--- config.mk ---
export PLATFORM = ihp-sg13g2
export DESIGN_NAME = mem_wb_stage
export DESIGN_NICKNAME = d
export VERILOG_FILES = /design/src/rtl/cpu_types_pkg.sv /design/src/rtl/mem_wb_if.sv /design/src/rtl/mem_wb_stage.sv
export SDC_FILE = /design/constraint.sdc
export NUM_CORES = 1
export LEC_CHECK = 0
export BUFFER_PORTS_ARGS = -buffer_cell sg13g2_buf_2
export CAP_MARGIN = 20
export CORE_AREA = 18 18 144 147
export CTS_CLUSTER_DIAMETER = 60
export DETAILED_ROUTE_END_ITERATION = 7
export DIE_AREA = 0 0 162 165
export PLACE_DENSITY = 0.87
export SYNTH_ARGS = -nofsm -noshare
export SYNTH_HDL_FRONTEND = slang
export SYNTH_SLANG_ARGS = --single-unit
--- constraint.sdc ---
create_clock -name CLK -period 6.73 [get_ports CLK]
set_clock_uncertainty 0.1 [all_clocks]
set_input_delay 1.346 -clock CLK [delete_from_list [all_inputs] [get_ports CLK]]
set_output_delay 1.346 -clock CLK [all_outputs]
set_load 0.005 [all_outputs]
--- src/rtl/cpu_types_pkg.sv ---
// Shared CPU datapath widths and the enums used by the memory/write-back stage.
// No logic; consumed by the stage and its write-back interface.
package cpu_types_pkg;

    typedef logic [31:0] word_t;
    typedef logic [4:0]  regbits_t;

    typedef enum logic [1:0] {
        MTR_ALU = 2'b00,
        MTR_MEM = 2'b01,
        MTR_LUI = 2'b10,
        MTR_PC4 = 2'b11
    } memtoreg_t;

    typedef enum logic [1:0] {
        IDLE   = 2'b00,
        DONE   = 2'b01,
        HALTED = 2'b10
    } memstate_t;

endpackage

--- src/rtl/mem_wb_if.sv ---
// MEM/WB pipeline register bundle: driven by the memory stage, read by write-back.
// Pure wiring, zero latency; no flow control of its own.
interface mem_wb_if;
    import cpu_types_pkg::*;

    logic     wb_valid;
    logic     wb_regWr;
    logic     wb_halt;
    regbits_t wb_wsel;
    word_t    wb_wdat;

    modport stage     (output wb_valid, wb_regWr, wb_halt, wb_wsel, wb_wdat);
    modport writeback (input  wb_valid, wb_regWr, wb_halt, wb_wsel, wb_wdat);
    modport tb        (input  wb_valid, wb_regWr, wb_halt, wb_wsel, wb_wdat);
endinterface

--- src/rtl/mem_wb_stage.sv ---
// MIPS memory stage + MEM/WB register: one data request per instruction, stalls until dhit.
// Latency: WB captured on the dhit edge (or same edge for non-memory ops); holds on stall_ext.
module mem_wb_stage
    import cpu_types_pkg::*;
(
    input  logic        CLK,
    input  logic        RST,
    input  logic        ex_valid,
    input  logic        dREN_in,
    input  logic        dWEN_in,
    input  logic [31:0] daddr_in,
    input  logic [31:0] dstore_in,
    input  logic        regWr_in,
    input  logic [4:0]  wsel_in,
    input  logic [1:0]  memToReg_in,
    input  logic [31:0] luiValue_in,
    input  logic [31:0] pc4_in,
    input  logic        halt_in,
    input  logic        stall_ext,
    input  logic        dhit,
    input  logic [31:0] dmemload,
    output logic        dmemREN,
    output logic        dmemWEN,
    output logic [31:0] dmemaddr,
    output logic [31:0] dmemstore,
    output logic        mem_stall,
    output logic        wb_valid,
    output logic        wb_regWr,
    output logic        wb_halt,
    output logic [4:0]  wb_wsel,
    output logic [31:0] wb_wdat
);

    memstate_t state_q, state_d;
    word_t     buf_q, buf_d;

    logic      wb_valid_q, wb_valid_d;
    logic      wb_regWr_q, wb_regWr_d;
    logic      wb_halt_q,  wb_halt_d;
    regbits_t  wb_wsel_q,  wb_wsel_d;
    word_t     wb_wdat_q,  wb_wdat_d;

    logic      req;
    logic      stall_int;
    logic      advance;
    word_t     load_src;
    word_t     wdat_sel;

    // Internal request ignores RST so reset never feeds flop data paths;
    // the outputs below are gated so they drop immediately on reset.
    assign req       = ex_valid & (dREN_in | dWEN_in) & (state_q == IDLE);
    assign stall_int = req & ~dhit;
    assign advance   = ~stall_int & ~stall_ext & (state_q != HALTED);

    assign dmemWEN   = req & dWEN_in & ~RST;
    assign dmemREN   = req & dREN_in & ~dWEN_in & ~RST;
    assign dmemaddr  = (req & ~RST) ? daddr_in  : '0;
    assign dmemstore = (req & ~RST) ? dstore_in : '0;
    assign mem_stall = stall_int & ~RST;

    assign load_src = (state_q == DONE) ? buf_q : dmemload;

    always_comb begin
        wdat_sel = daddr_in;
        case (memtoreg_t'(memToReg_in))
            MTR_ALU: wdat_sel = daddr_in;
            MTR_MEM: wdat_sel = load_src;
            MTR_LUI: wdat_sel = luiValue_in;
            MTR_PC4: wdat_sel = pc4_in;
            default: wdat_sel = daddr_in;
        endcase
    end

    always_comb begin
        state_d = state_q;
        buf_d   = buf_q;
        case (state_q)
            IDLE: begin
                // Completed while the pipe is frozen: park the data so the access is not reissued.
                if (req & dhit & stall_ext) begin
                    state_d = DONE;
                    buf_d   = dmemload;
                end
            end
            DONE: begin
                if (advance) state_d = IDLE;
            end
            HALTED: state_d = HALTED;
            default: state_d = IDLE;
        endcase
        if (advance & ex_valid & halt_in) state_d = HALTED;
    end

    always_comb begin
        wb_valid_d = advance & ex_valid;
        wb_regWr_d = advance & ex_valid & regWr_in;
        wb_wsel_d  = advance ? wsel_in  : wb_wsel_q;
        wb_wdat_d  = advance ? wdat_sel : wb_wdat_q;
        wb_halt_d  = advance ? (ex_valid & halt_in) : wb_halt_q;
    end

    always_ff @(posedge CLK or posedge RST) begin
        if (RST) begin
            state_q    <= IDLE;
            buf_q      <= '0;
            wb_valid_q <= 1'b0;
            wb_regWr_q <= 1'b0;
            wb_halt_q  <= 1'b0;
            wb_wsel_q  <= '0;
            wb_wdat_q  <= '0;
        end else begin
            state_q    <= state_d;
            buf_q      <= buf_d;
            wb_valid_q <= wb_valid_d;
            wb_regWr_q <= wb_regWr_d;
            wb_halt_q  <= wb_halt_d;
            wb_wsel_q  <= wb_wsel_d;
            wb_wdat_q  <= wb_wdat_d;
        end
    end

    mem_wb_if wb_bus ();

    assign wb_bus.wb_valid = wb_valid_q;
    assign wb_bus.wb_regWr = wb_regWr_q;
    assign wb_bus.wb_halt  = wb_halt_q;
    assign wb_bus.wb_wsel  = wb_wsel_q;
    assign wb_bus.wb_wdat  = wb_wdat_q;

    assign wb_valid = wb_bus.wb_valid;
    assign wb_regWr = wb_bus.wb_regWr;
    assign wb_halt  = wb_bus.wb_halt;
    assign wb_wsel  = wb_bus.wb_wsel;
    assign wb_wdat  = wb_bus.wb_wdat;

endmodule
=== Yosys cells after proc, flatten, opt, wreduce, memory -nomap -nowiden ===
Index checks and enable logic that the tools add are counted.
Widths: inputs -> output; s select.

* Equal/unequal tests: 8
* Muxes and demuxes: 8
* Bitwise operators: 24
* Reduce and logical (&&, ||, !) cells: 4

{| class="wikitable"
|+ Operator list
! cell !! count
|-
| $pmux 32 s4 || 1
|-
| $mux 32 || 3
|-
| $and 1x1->1 || 18
|-
| $eq 2x2->1 const B || 3
|-
| $mux 2 || 3
|-
| $pmux 2 s3 || 1
|-
| $not 1->1 || 5
|-
| $eq 2x1->1 const B || 2
|-
| $logic_not 2->1 || 2
|-
| $reduce_and 2->1 || 2
|-
| $ne 3x1->1 const B || 1
|-
| $ne 3x2->1 const B || 1
|-
| $ne 2x2->1 const B || 1
|-
| $or 1x1->1 || 1
|}

* Register bits: 74
* Bits of input ports: 176
* Output and inout port bits: 107
* Word-level logic and storage cells: 51

=== Depth between registers and ports, before layout ===
Gate-level depths: netlist of the first run.

* Depth after elaboration: 11
* Mapped depth: 7
* Mapped depth without buffers: 4

=== Least setup slack after synthesis of the first run ===
Ideal clock, no wire load.

* Path type: in2out
* Start point: in RST
* End point: out dmemaddr[23]
* Data arrival time: 3.072 ns
* Data required time: 5.284 ns
* Slack: 2.212 ns
* Stages: 6
* Path buffers: 3
* Cell sequence: inv_1 and2_1 buf_2 buf_4 buf_2 and2_1

* Cells in the longest elaborated chain, start to end: 3

{| class="wikitable"
|+ Ends and longest elaborated chain
! element !! line !! source
|-
| from (decl) || mem_wb_stage.sv:7 || <nowiki>input logic RST,</nowiki>
|-
| $not 1->1 || mem_wb_stage.sv:57 || <nowiki>assign dmemaddr = (req & ~RST) ? daddr_in : '0;</nowiki>
|-
| $and 1x1->1 || mem_wb_stage.sv:57 ||
|-
| $mux 32 || mem_wb_stage.sv:57 ||
|-
| to (decl) || mem_wb_stage.sv:24 || <nowiki>output logic [31:0] dmemaddr,</nowiki>
|}

No other way between the ends.

=== Worst setup path after layout of the first run ===
* Start point: in dWEN_in
* End point: out dmemaddr[8]

* Cells in the longest elaborated chain, start to end: 5

{| class="wikitable"
|+ Ends and longest elaborated chain
! element !! line !! source
|-
| from (decl) || mem_wb_stage.sv:10 || <nowiki>input logic dWEN_in,</nowiki>
|-
| $or 1x1->1 || mem_wb_stage.sv:51 || <nowiki>assign req = ex_valid & (dREN_in | dWEN_in) & (state_q == IDLE);</nowiki>
|-
| $and 1x1->1 (2 in a row) || mem_wb_stage.sv:51 ||
|-
| $and 1x1->1 || mem_wb_stage.sv:57 ||
|-
| $mux 32 || mem_wb_stage.sv:57 ||
|}

No other way between the ends.

==> impl_metrics.tcl, run 1 <==
set metrics [dict create \
    clkTransAtPathRegs_ns 0.03 \
    drv_cap 0 \
    drtPass1Iterations 4 \
    die_x_um 162 \
    min-delay-start "wb_wdat[31]$_DFFE_PP0P_" \
    power.share.clock 0.185 \
    synth_area_um2 7810 \
    dieArea_um2 26700 \
    wire_per_inst_um 34.6 \
    cts-resized-gates 0 \
    post-place-ws_ns 2.21 \
    grt_usage 0.109 \
    grt_setup_unrepaired "false" \
    hold_slack_ns 0.217 \
    gp_congestion 0.637 \
    relSlewSlack 0.728 \
    io_buffer_count 282 \
    tap_cells 0 \
    vias 3725 \
    max-vdd-ir-drop_v 0.00142 \
    synthesis.nets 497 \
    fin_crit_ns 4.50 \
    crit_required_ns 5.28 \
    ys_seq_area_frac 0.464 \
    io_pins 283 \
    netlist_instances 321 \
    worst_slack_ns 2.23 \
    p_sw_mw 0.329 \
    worst_setup_path_end_kind "output port" \
    drive_above_1_share 0.470 \
    p_leak_nw 390 \
    r2r-start "state_q[0]$_DFFE_PP0P_" \
    wl_mm 22.2 \
    pwr-share-seq 0.581 \
    dpl-instance-area_um2 10400 \
    drtIter0Drc 175 \
    grt_pass1_wl_mm 31.7 \
    postCtsSetupBuffers 0 \
    synth_warnings 1 \
    rows 33 \
    root_buffer "buf_4" \
    start_kind "input port" \
    finalHoldViolCount 0 \
    clock-sinks 74 \
    grt_max_degree 17 \
    numCtsBuffers 17 \
    viasPerCell 5.80 \
    start_util 0.498 \
    tns_ns 0 \
    htree_levels 4 \
    die_h_um 165 \
    finalSetupViolations 0 \
    final_nets 814 \
    antenna_found_initial 0 \
    dp_hpwl_mm 19.2 \
    clk_latency_ns 0.33 \
    tightest_slew_ns 0.683 \
    intPower_mw 1.31 \
    hold_path.class "reg -> reg" \
    ctsLongestPathBuffers 2 \
    drc 0 \
    syn2layout_area_growth_pct 38.2 \
    ys_seq_elements 74 \
    power_frac_comb 0.234 \
    p_sw_frac 0.201 \
    coreArea_um2 15700 \
    fmax_ghz 0.222 \
    report.final.slew_viol_count 0 \
    synth_cell_types 22 \
    worstSetupPathType "in -> out" \
    period_share 0.669 \
    antenna_left 0 \
    startpoint "dWEN_in" \
    synth.avg_cell_area_um2 24.3 \
    p_per_area_nw_per_um2 152 \
    drv_fanout 1 \
    status "complete, but fails checks" \
    fin_area_um2 10800 \
    grt_pass1_vias 4093 \
    hold_buffers 0 \
    critical_path_arrival_ns 3.06 \
    diodes 0 \
    violations "max-fanout violations" \
    cts_tree "done" \
    path_max_fanout 8 \
    grt_overflow 0 \
]
-- state kept, by name (all words and copies together), names as in the netlist --
name      count
buf_q        32
wb_wdat      32
wb_wsel       5
state_q       2
wb_halt       1
wb_regWr      1
wb_valid      1
-- cells in the mapped netlist (all sizes together) --
| master | number | area (µm²) |
|---|---|---|
| mux2 | 102 | 1850 |
| dfrbpq | 74 | 3630 |
| and2 | 70 | 635 |
| mux4 | 32 | 1220 |
| buf | 28 | 319 |
| inv | 2 | 10.9 |
| nor2b | 2 | 18.1 |
| nor3 | 2 | 25.4 |
| nor4 | 2 | 32.7 |
| a21o | 1 | 12.7 |
| a21oi | 1 | 9.07 |
| and3 | 1 | 12.7 |
| nand2 | 1 | 7.26 |
| nand2b | 1 | 9.07 |
| nor2 | 1 | 7.26 |
| o21ai | 1 | 9.07 |
-- area by class of cell --
class / count / area, µm²
fillers: 735 / 4900
multi-input cells: 217 / 3850
flip-flops and latches: 74 / 3630
repair buffers: 326 / 2880
clock buffers: 17 / 392
clock inverters: 6 / 32.7
inverters: 2 / 10.9
-- stage by stage --
stage / instances / power (mW) / util
2_1_floorplan: 321 / 1.15 / -
3_3_place_gp: 619 / 1.32 / 0.661
3_5_place_dp: 619 / 1.35 / 0.661
4_1_cts: 642 / 1.65 / 0.688
5_1_grt: 642 / 1.71 / 0.688
6_report: 642 / 1.64 / 0.688
-- worst max-delay path, cell delays in order --
cell and delay (ns):
buf_2 0.07, o21ai_1 0.11, nor3_1 0.15, and2_1 0.20, buf_1 0.16, buf_1 0.15
buf_1 0.14, buf_1 0.15, buf_1 0.15, buf_1 0.21, and2_1 0.14, buf_2 0.08
-- cells in the final DEF (no fill, tap or decap) --
cell / synthesis / routed
nor2_1: 1 / 1
a21oi_1: 1 / 1
a21o_1: 1 / 1
nor3_2: 1 / 1
mux2_2: 1 / 1
inv_1: 2 / 8
o21ai_1: 1 / 1
nor4_1: 1 / 1
nor2b_1: 2 / 2
mux4_1: 32 / 32
nand2_1: 1 / 1
dfrbpq_1: 74 / 74
and2_1: 70 / 70
buf_1: 8 / 44
buf_2: 12 / 282
buf_4: 4 / 1
nor4_2: 1 / 1
buf_8: 4 / 16
and3_1: 1 / 1
nor3_1: 1 / 1
mux2_1: 101 / 101
nand2b_1: 1 / 1
-- final timing paths --
check,to,slack (ns),depth (start not counted)
worst max-delay path,dmemaddr[8],2.23,12
worst min-delay path,wb_wdat[31]$_DFFE_PP0P_,0.22,1
worst max register to register,buf_q[19]$_DFFE_PP0P_,4.89,4
worst min register to register,wb_wdat[31]$_DFFE_PP0P_,0.22,1
max in group asynchronous,buf_q[24]$_DFFE_PP0P_,4.40,6
min in group asynchronous,buf_q[9]$_DFFE_PP0P_,1.23,2
-- routing by layer --
metal	share of wire	wire length (µm)	global-route usage
Metal2	0.58	12900	0.297
Metal4	0.026	577	0.00208
Metal3	0.39	8740	0.155
Metal5	0	0	0
-- kinds of logic after synthesis --
family                 Yosys count  synth area share
AND/OR/NAND/NOR                 80            0.0958
flip-flops                      74             0.464
multiplexers                   134             0.394
buffers and inverters           30            0.0423
AO/OA/AOI/OAI                    3           0.00395
-- power by group through the flow --
| stage | sequential [mW] | combinational [mW] | clock, mW |
|---|---|---|---|
| after global placement | 0.951 | 0.374 | 0 |
| after CTS | 0.955 | 0.387 | 0.307 |
| after floorplan | 0.943 | 0.211 | 0 |
| final | 0.953 | 0.384 | 0.304 |
| after global routing | 0.970 | 0.414 | 0.328 |
| after detailed placement | 0.961 | 0.386 | 0 |
Note: power is estimated with default switching activity, not from simulation.
==> run 2, diff against run 1 <==
- CORE_AREA: 18 18 144 147 -> 18 18 150 153
- DIE_AREA: 0 0 162 165 -> 0 0 168 171
- PLACE_DENSITY: 0.87 -> 0.8
- clock period: 6.73 -> 4.5 ns (I/O delays scaled with it)
==> run 2 against run 1 <==
Against the previous run:
- the flow still finishes with violations (max-fanout violations)
- critical path type unchanged
- global-route usage down 0.91 points
- critical path depth down 2
- sequential power up 49%
- total power up 49%
- non-clock buffer count unchanged
- via count down 1.6%
- die area up 7.5%
- register-to-register slack worse by 2.1 ns
- final cell count unchanged
- clock power up 50%
- sequential share of layout area unchanged
- first-iteration DRC count down 8.6%
==> impl_metrics.tcl, run 2 (same netlist as run 1, synthesis figures left out) <==
set metrics [dict create \
    fmax_ghz 0.308 \
    die_h_um 171 \
    dp.cells 619 \
    r2r-start "state_q[1]$_DFFE_PP0P_" \
    critical_path_arrival_ns 2.25 \
    syn2layout_area_growth_pct 38.2 \
    layout_commonest_cell "buf_2" \
    io_pins 283 \
    status "complete, but fails checks" \
    drive_above_1_share 0.470 \
    hold_path.class "reg -> reg" \
    dieArea_um2 28700 \
    r2r-end "wb_wdat[5]$_DFFE_PP0P_" \
    fillCellCount 875 \
    gp_congestion 0.651 \
    antenna_left 0 \
    wire_per_inst_um 33.9 \
    numCtsBuffers 17 \
    antenna_found_initial 0 \
    worst_setup_path_end_kind "output port" \
    dpl-instance-area_um2 10400 \
    relSlewSlack 0.833 \
    drtIter0Drc 160 \
    wl_mm 21.8 \
    period_share 0.721 \
    intPower_mw 1.96 \
    pwr-share-seq 0.581 \
    rows 35 \
    p_sw_frac 0.200 \
    dp_hpwl_mm 18.7 \
    final_nets 814 \
    final_cells 642 \
    max-vdd-ir-drop_v 0.00145 \
    root_buffer "buf_4" \
    min_path_cells 1 \
    grt_max_degree 17 \
    io_buffer_count 282 \
    cts-resized-gates 0 \
    crit_required_ns 3.50 \
    path_max_fanout 8 \
    finalHoldViolCount 0 \
    ctsLongestPathBuffers 2 \
    clkTransAtPathRegs_ns 0.03 \
    cpMostUsedCell "buf_1" \
    crit_chain "buf_2 -> o21ai_1 -> nor3_1 -> and2_1 -> buf_1 -> buf_1 -> buf_1 -> buf_1 -> and2_1 -> buf_2" \
    grt_usage 0.0998 \
    worstSetupPathType "in -> out" \
    fin_util 0.620 \
    holdPathEnd "wb_wdat[16]$_DFFE_PP0P_" \
    start_util 0.449 \
    grt_overflow 0 \
    die_x_um 168 \
    p_leak_nw 499 \
    multi_input_area_um2 3850 \
    violations "max-fanout violations" \
    drtPass1Iterations 4 \
    power.share.clock 0.186 \
    start_kind "input port" \
    tap_cells 0 \
    tns_ns 0 \
    viasPerCell 5.71 \
    tightest_slew_ns 0.419 \
    critPathMaxStageDelay_ns 0.18 \
    clk_latency_ns 0.33 \
    drv_fanout 1 \
    crit_buf_inv 6 \
    drv_cap 0 \
    final_cell_mix "282 x buf_2, 101 x mux2_1, 74 x dfrbpq_1, 70 x and2_1, 44 x buf_1" \
    grt_pass1_wl_mm 31.2 \
    vias 3666 \
    diodes 0 \
    hold_buffers 0 \
    postCtsSetupBuffers 0 \
    grt_pass1_vias 4031 \
    p_sw_mw 0.490 \
    p_per_area_nw_per_um2 227 \
    ff2ff_path_depth 6 \
    htree_levels 4 \
    power_frac_comb 0.233 \
    coreArea_um2 17400 \
    regArea_um2 3630 \
    report.final.slew_viol_count 0 \
    fin_crit_ns 3.25 \
    clock-sinks 74 \
    rrSetupSlack_ns 2.78 \
    grt_setup_unrepaired "false" \
    min-delay-start "wb_wdat[16]$_DFFE_PP0P_" \
    finalSetupViolations 0 \
    fin_area_um2 10800 \
    cts_tree "done" \
    hold_slack_ns 0.216 \
    cp_slowest_cell "buf_1" \
    cp_top_family "buffers and inverters" \
    drc 0 \
]
-- run 2: cell counts in the layout (fill, tap and decap cells not counted) --
Identical to the previous run, type by type.
-- run 2: worst reg2reg max path: cells and delay by family, from the launching register on --
kind	cells	stage delay, ns
buffers and inverters	2	0.51
and+or+nand+nor	1	0.21
DFF	1	0.24
muxes	3	0.54
-- run 2: cell type report --
class,count,area share
Multi-Input combinational cell,217,0.357
Timing Repair Buffer,326,0.267
Inverter,2,0.00101
Sequential cell,74,0.336
Clock inverter,6,0.00303
Clock buffer,17,0.0363
-- run 2: power groups by stage --
stage | logic (mW) | registers [mW] | clock network (mW)
final | 0.572 | 1.42 | 0.456
after floorplan | 0.316 | 1.41 | 0
after global placement | 0.563 | 1.42 | 0
after detailed placement | 0.575 | 1.43 | 0
after CTS | 0.576 | 1.43 | 0.465
after global routing | 0.617 | 1.45 | 0.499
-- run 2: per-stage QoR --
stage	worst slack, ns	power [mW]
after floorplan	0.874	1.73
after global placement	1.38	1.98
after detailed placement	1.26	2.01
after CTS	1.26	2.47
after global routing	1.10	2.56
final	1.25	2.45
-- run 2: how the worst max path moves through the flow --
| stage | endpoint | cells after the start | from |
|---|---|---|---|
| 2_1_floorplan | dmemaddr[23] | 6 | RST |
| 3_3_place_gp | dmemaddr[21] | 10 | dWEN_in |
| 3_5_place_dp | dmemaddr[21] | 10 | dWEN_in |
| 4_1_cts | dmemaddr[21] | 10 | dWEN_in |
| 5_1_grt | dmemaddr[21] | 10 | dWEN_in |
| 6_report | dmemstore[30] | 10 | dWEN_in |
-- run 2: layer usage --
layer / track usage / wire (µm)
Metal2: 0.274 / 12700
Metal3: 0.142 / 8750
Metal4: 0.000814 / 278
Metal5: 0 / 0
==> run 3, diff against run 2 <==
- clock period: 4.5 -> 3.2 ns (I/O delays scaled with it)
==> run 3 against run 2 <==
Against the previous run:
- largest cell class unchanged
- via count up 1.3%
- critical path depth is 2 lower
- register-to-register slack worse by 1.4 ns
- combinational power grew 41%
- critical endpoint is now dmemaddr[10]
- the run still ends with max-fanout violations unresolved
==> impl_metrics.tcl, run 3 (same netlist as run 1, synthesis figures left out) <==
set metrics [dict create \
    dpl-instance-area_um2 10400 \
    drtPass1Iterations 4 \
    clkTransAtPathRegs_ns 0.03 \
    report.final.slew_viol_count 0 \
    max-vdd-ir-drop_v 0.00295 \
    tap_cells 0 \
    root_buffer "buf_4" \
    clk_latency_ns 0.33 \
    drive_above_1_share 0.471 \
    hold_path.class "reg -> reg" \
    p_leak_nw 502 \
    wl_metal2_mm 13.2 \
    grt_overflow 0 \
    finalSetupViolations 0 \
    min-delay-start "wb_wdat[21]$_DFFE_PP0P_" \
    ctsLongestPathBuffers 2 \
    cts-resized-gates 0 \
    diodes 0 \
    tns_ns 0 \
    wl_metal4_um 267 \
    finalHoldViolCount 0 \
    tightest_slew_ns 0.417 \
    wl_mm 22.5 \
    period_share 0.792 \
    grt_setup_unrepaired "false" \
    wl_metal3_mm 8.99 \
    status "complete, but fails checks" \
    grt_pass1_wl_mm 32.1 \
    grt_max_degree 17 \
    cp_top_family "buffers and inverters" \
    worst_setup_path_end_kind "output port" \
    dieArea_um2 28700 \
    startpoint "dWEN_in" \
    htree_levels 4 \
    violations "max-fanout violations" \
    rrSetupSlack_ns 1.41 \
    start_kind "input port" \
    die_x_um 168 \
    viasPerCell 5.75 \
    fin_crit_ns 2.53 \
    r2r-end "wb_wdat[14]$_DFFE_PP0P_" \
    grt_pass1_vias 4039 \
    min_path_cells 1 \
    finalPower_mw 3.45 \
    drv_fanout 1 \
    r2r-start "state_q[1]$_DFFE_PP0P_" \
    fmax_ghz 0.395 \
    cts_tree "done" \
    hold_buffers 0 \
    grt_usage 0.104 \
    hold_slack_ns 0.217 \
    critPathMaxStageDelay_ns 0.25 \
    final_cell_mix "284 x buf_2, 101 x mux2_1, 74 x dfrbpq_1, 70 x and2_1, 46 x buf_1" \
    layout_commonest_cell "buf_2" \
    dp_hpwl_mm 19.2 \
    drtIter0Drc 193 \
    antenna_left 0 \
    gp_congestion 0.622 \
    syn2layout_area_growth_pct 38.6 \
    path_max_fanout 8 \
    dp.cells 623 \
    die_h_um 171 \
    cp_slowest_cell "buf_1" \
    ff2ff_path_depth 6 \
    crit_required_ns 2.46 \
    coreArea_um2 17400 \
    crit_chain "buf_2 -> o21ai_1 -> nor3_1 -> and2_1 -> buf_1 -> buf_1 -> and2_1 -> buf_2" \
    postCtsSetupBuffers 0 \
    wire_per_inst_um 34.8 \
    io_buffer_count 282 \
    start_util 0.449 \
    drc 0 \
    numCtsBuffers 17 \
    rows 35 \
    final_nets 818 \
    antenna_found_initial 0 \
    io_pins 283 \
    fin_area_um2 10800 \
    final_cells 646 \
    worstSetupPathType "in -> out" \
    critical_path_arrival_ns 1.79 \
    p_per_area_nw_per_um2 319 \
    relSlewSlack 0.834 \
    crit_buf_inv 4 \
    vias 3713 \
    clock-sinks 74 \
    holdPathEnd "wb_wdat[21]$_DFFE_PP0P_" \
    drv_cap 0 \
]
[run 3: changes by cell type in the layout (fill, tap and decap cells not counted)]
cell and delta:
buf_1 +2, buf_2 +2
[run 3: cell type report]
cell class,count,area (µm²)
clock buffer,17,392
clock inverter,6,32.7
fill,860,6580
inverter,2,10.9
multi-input combinational,217,3850
sequential,74,3630
timing repair buffer,330,2910
[run 3: how the worst max path moves through the flow]
stage                         endpoint  depth (start not counted)
after floorplan           dmemaddr[23]                          6
after global placement    dmemaddr[15]                          8
after detailed placement  dmemaddr[14]                          8
after CTS                 dmemaddr[14]                          8
after global routing      dmemaddr[14]                          8
final                     dmemaddr[10]                          8
[run 3: worst register-to-register path, stage delays in order (launching register included)]
cell and delay (ns):
dfrbpq_1 0.23, nand2b_1 0.25, buf_1 0.27, buf_1 0.26, mux2_1 0.23, mux4_1 0.21, mux2_1 0.12
[run 3: power by group]
| part | total, mW | switching [mW] | internal [mW] |
|---|---|---|---|
| logic | 0.807 | 0.285 | 0.522 |
| registers | 2.00 | 0.146 | 1.86 |
| clock network | 0.640 | 0.257 | 0.382 |
| total | 3.45 | 0.689 | 2.76 |
[run 3: stage by stage]
step                       util  setup WS [ns]
final                     0.622          0.667
after global routing      0.622          0.547
after CTS                 0.622          0.643
after detailed placement  0.597          0.642
after global placement    0.597          0.680
after floorplan               -         0.0941
[run 3: layer usage]
| layer | track usage | up-vias | share of wire |
|---|---|---|---|
| Metal5 | 0 | - | 0.00013 |
| Metal2 | 0.285 | 1750 | 0.59 |
| Metal4 | 0 | 2 | 0.012 |
| Metal3 | 0.149 | 59 | 0.40 |
| Metal1 | - | 1902 | - |
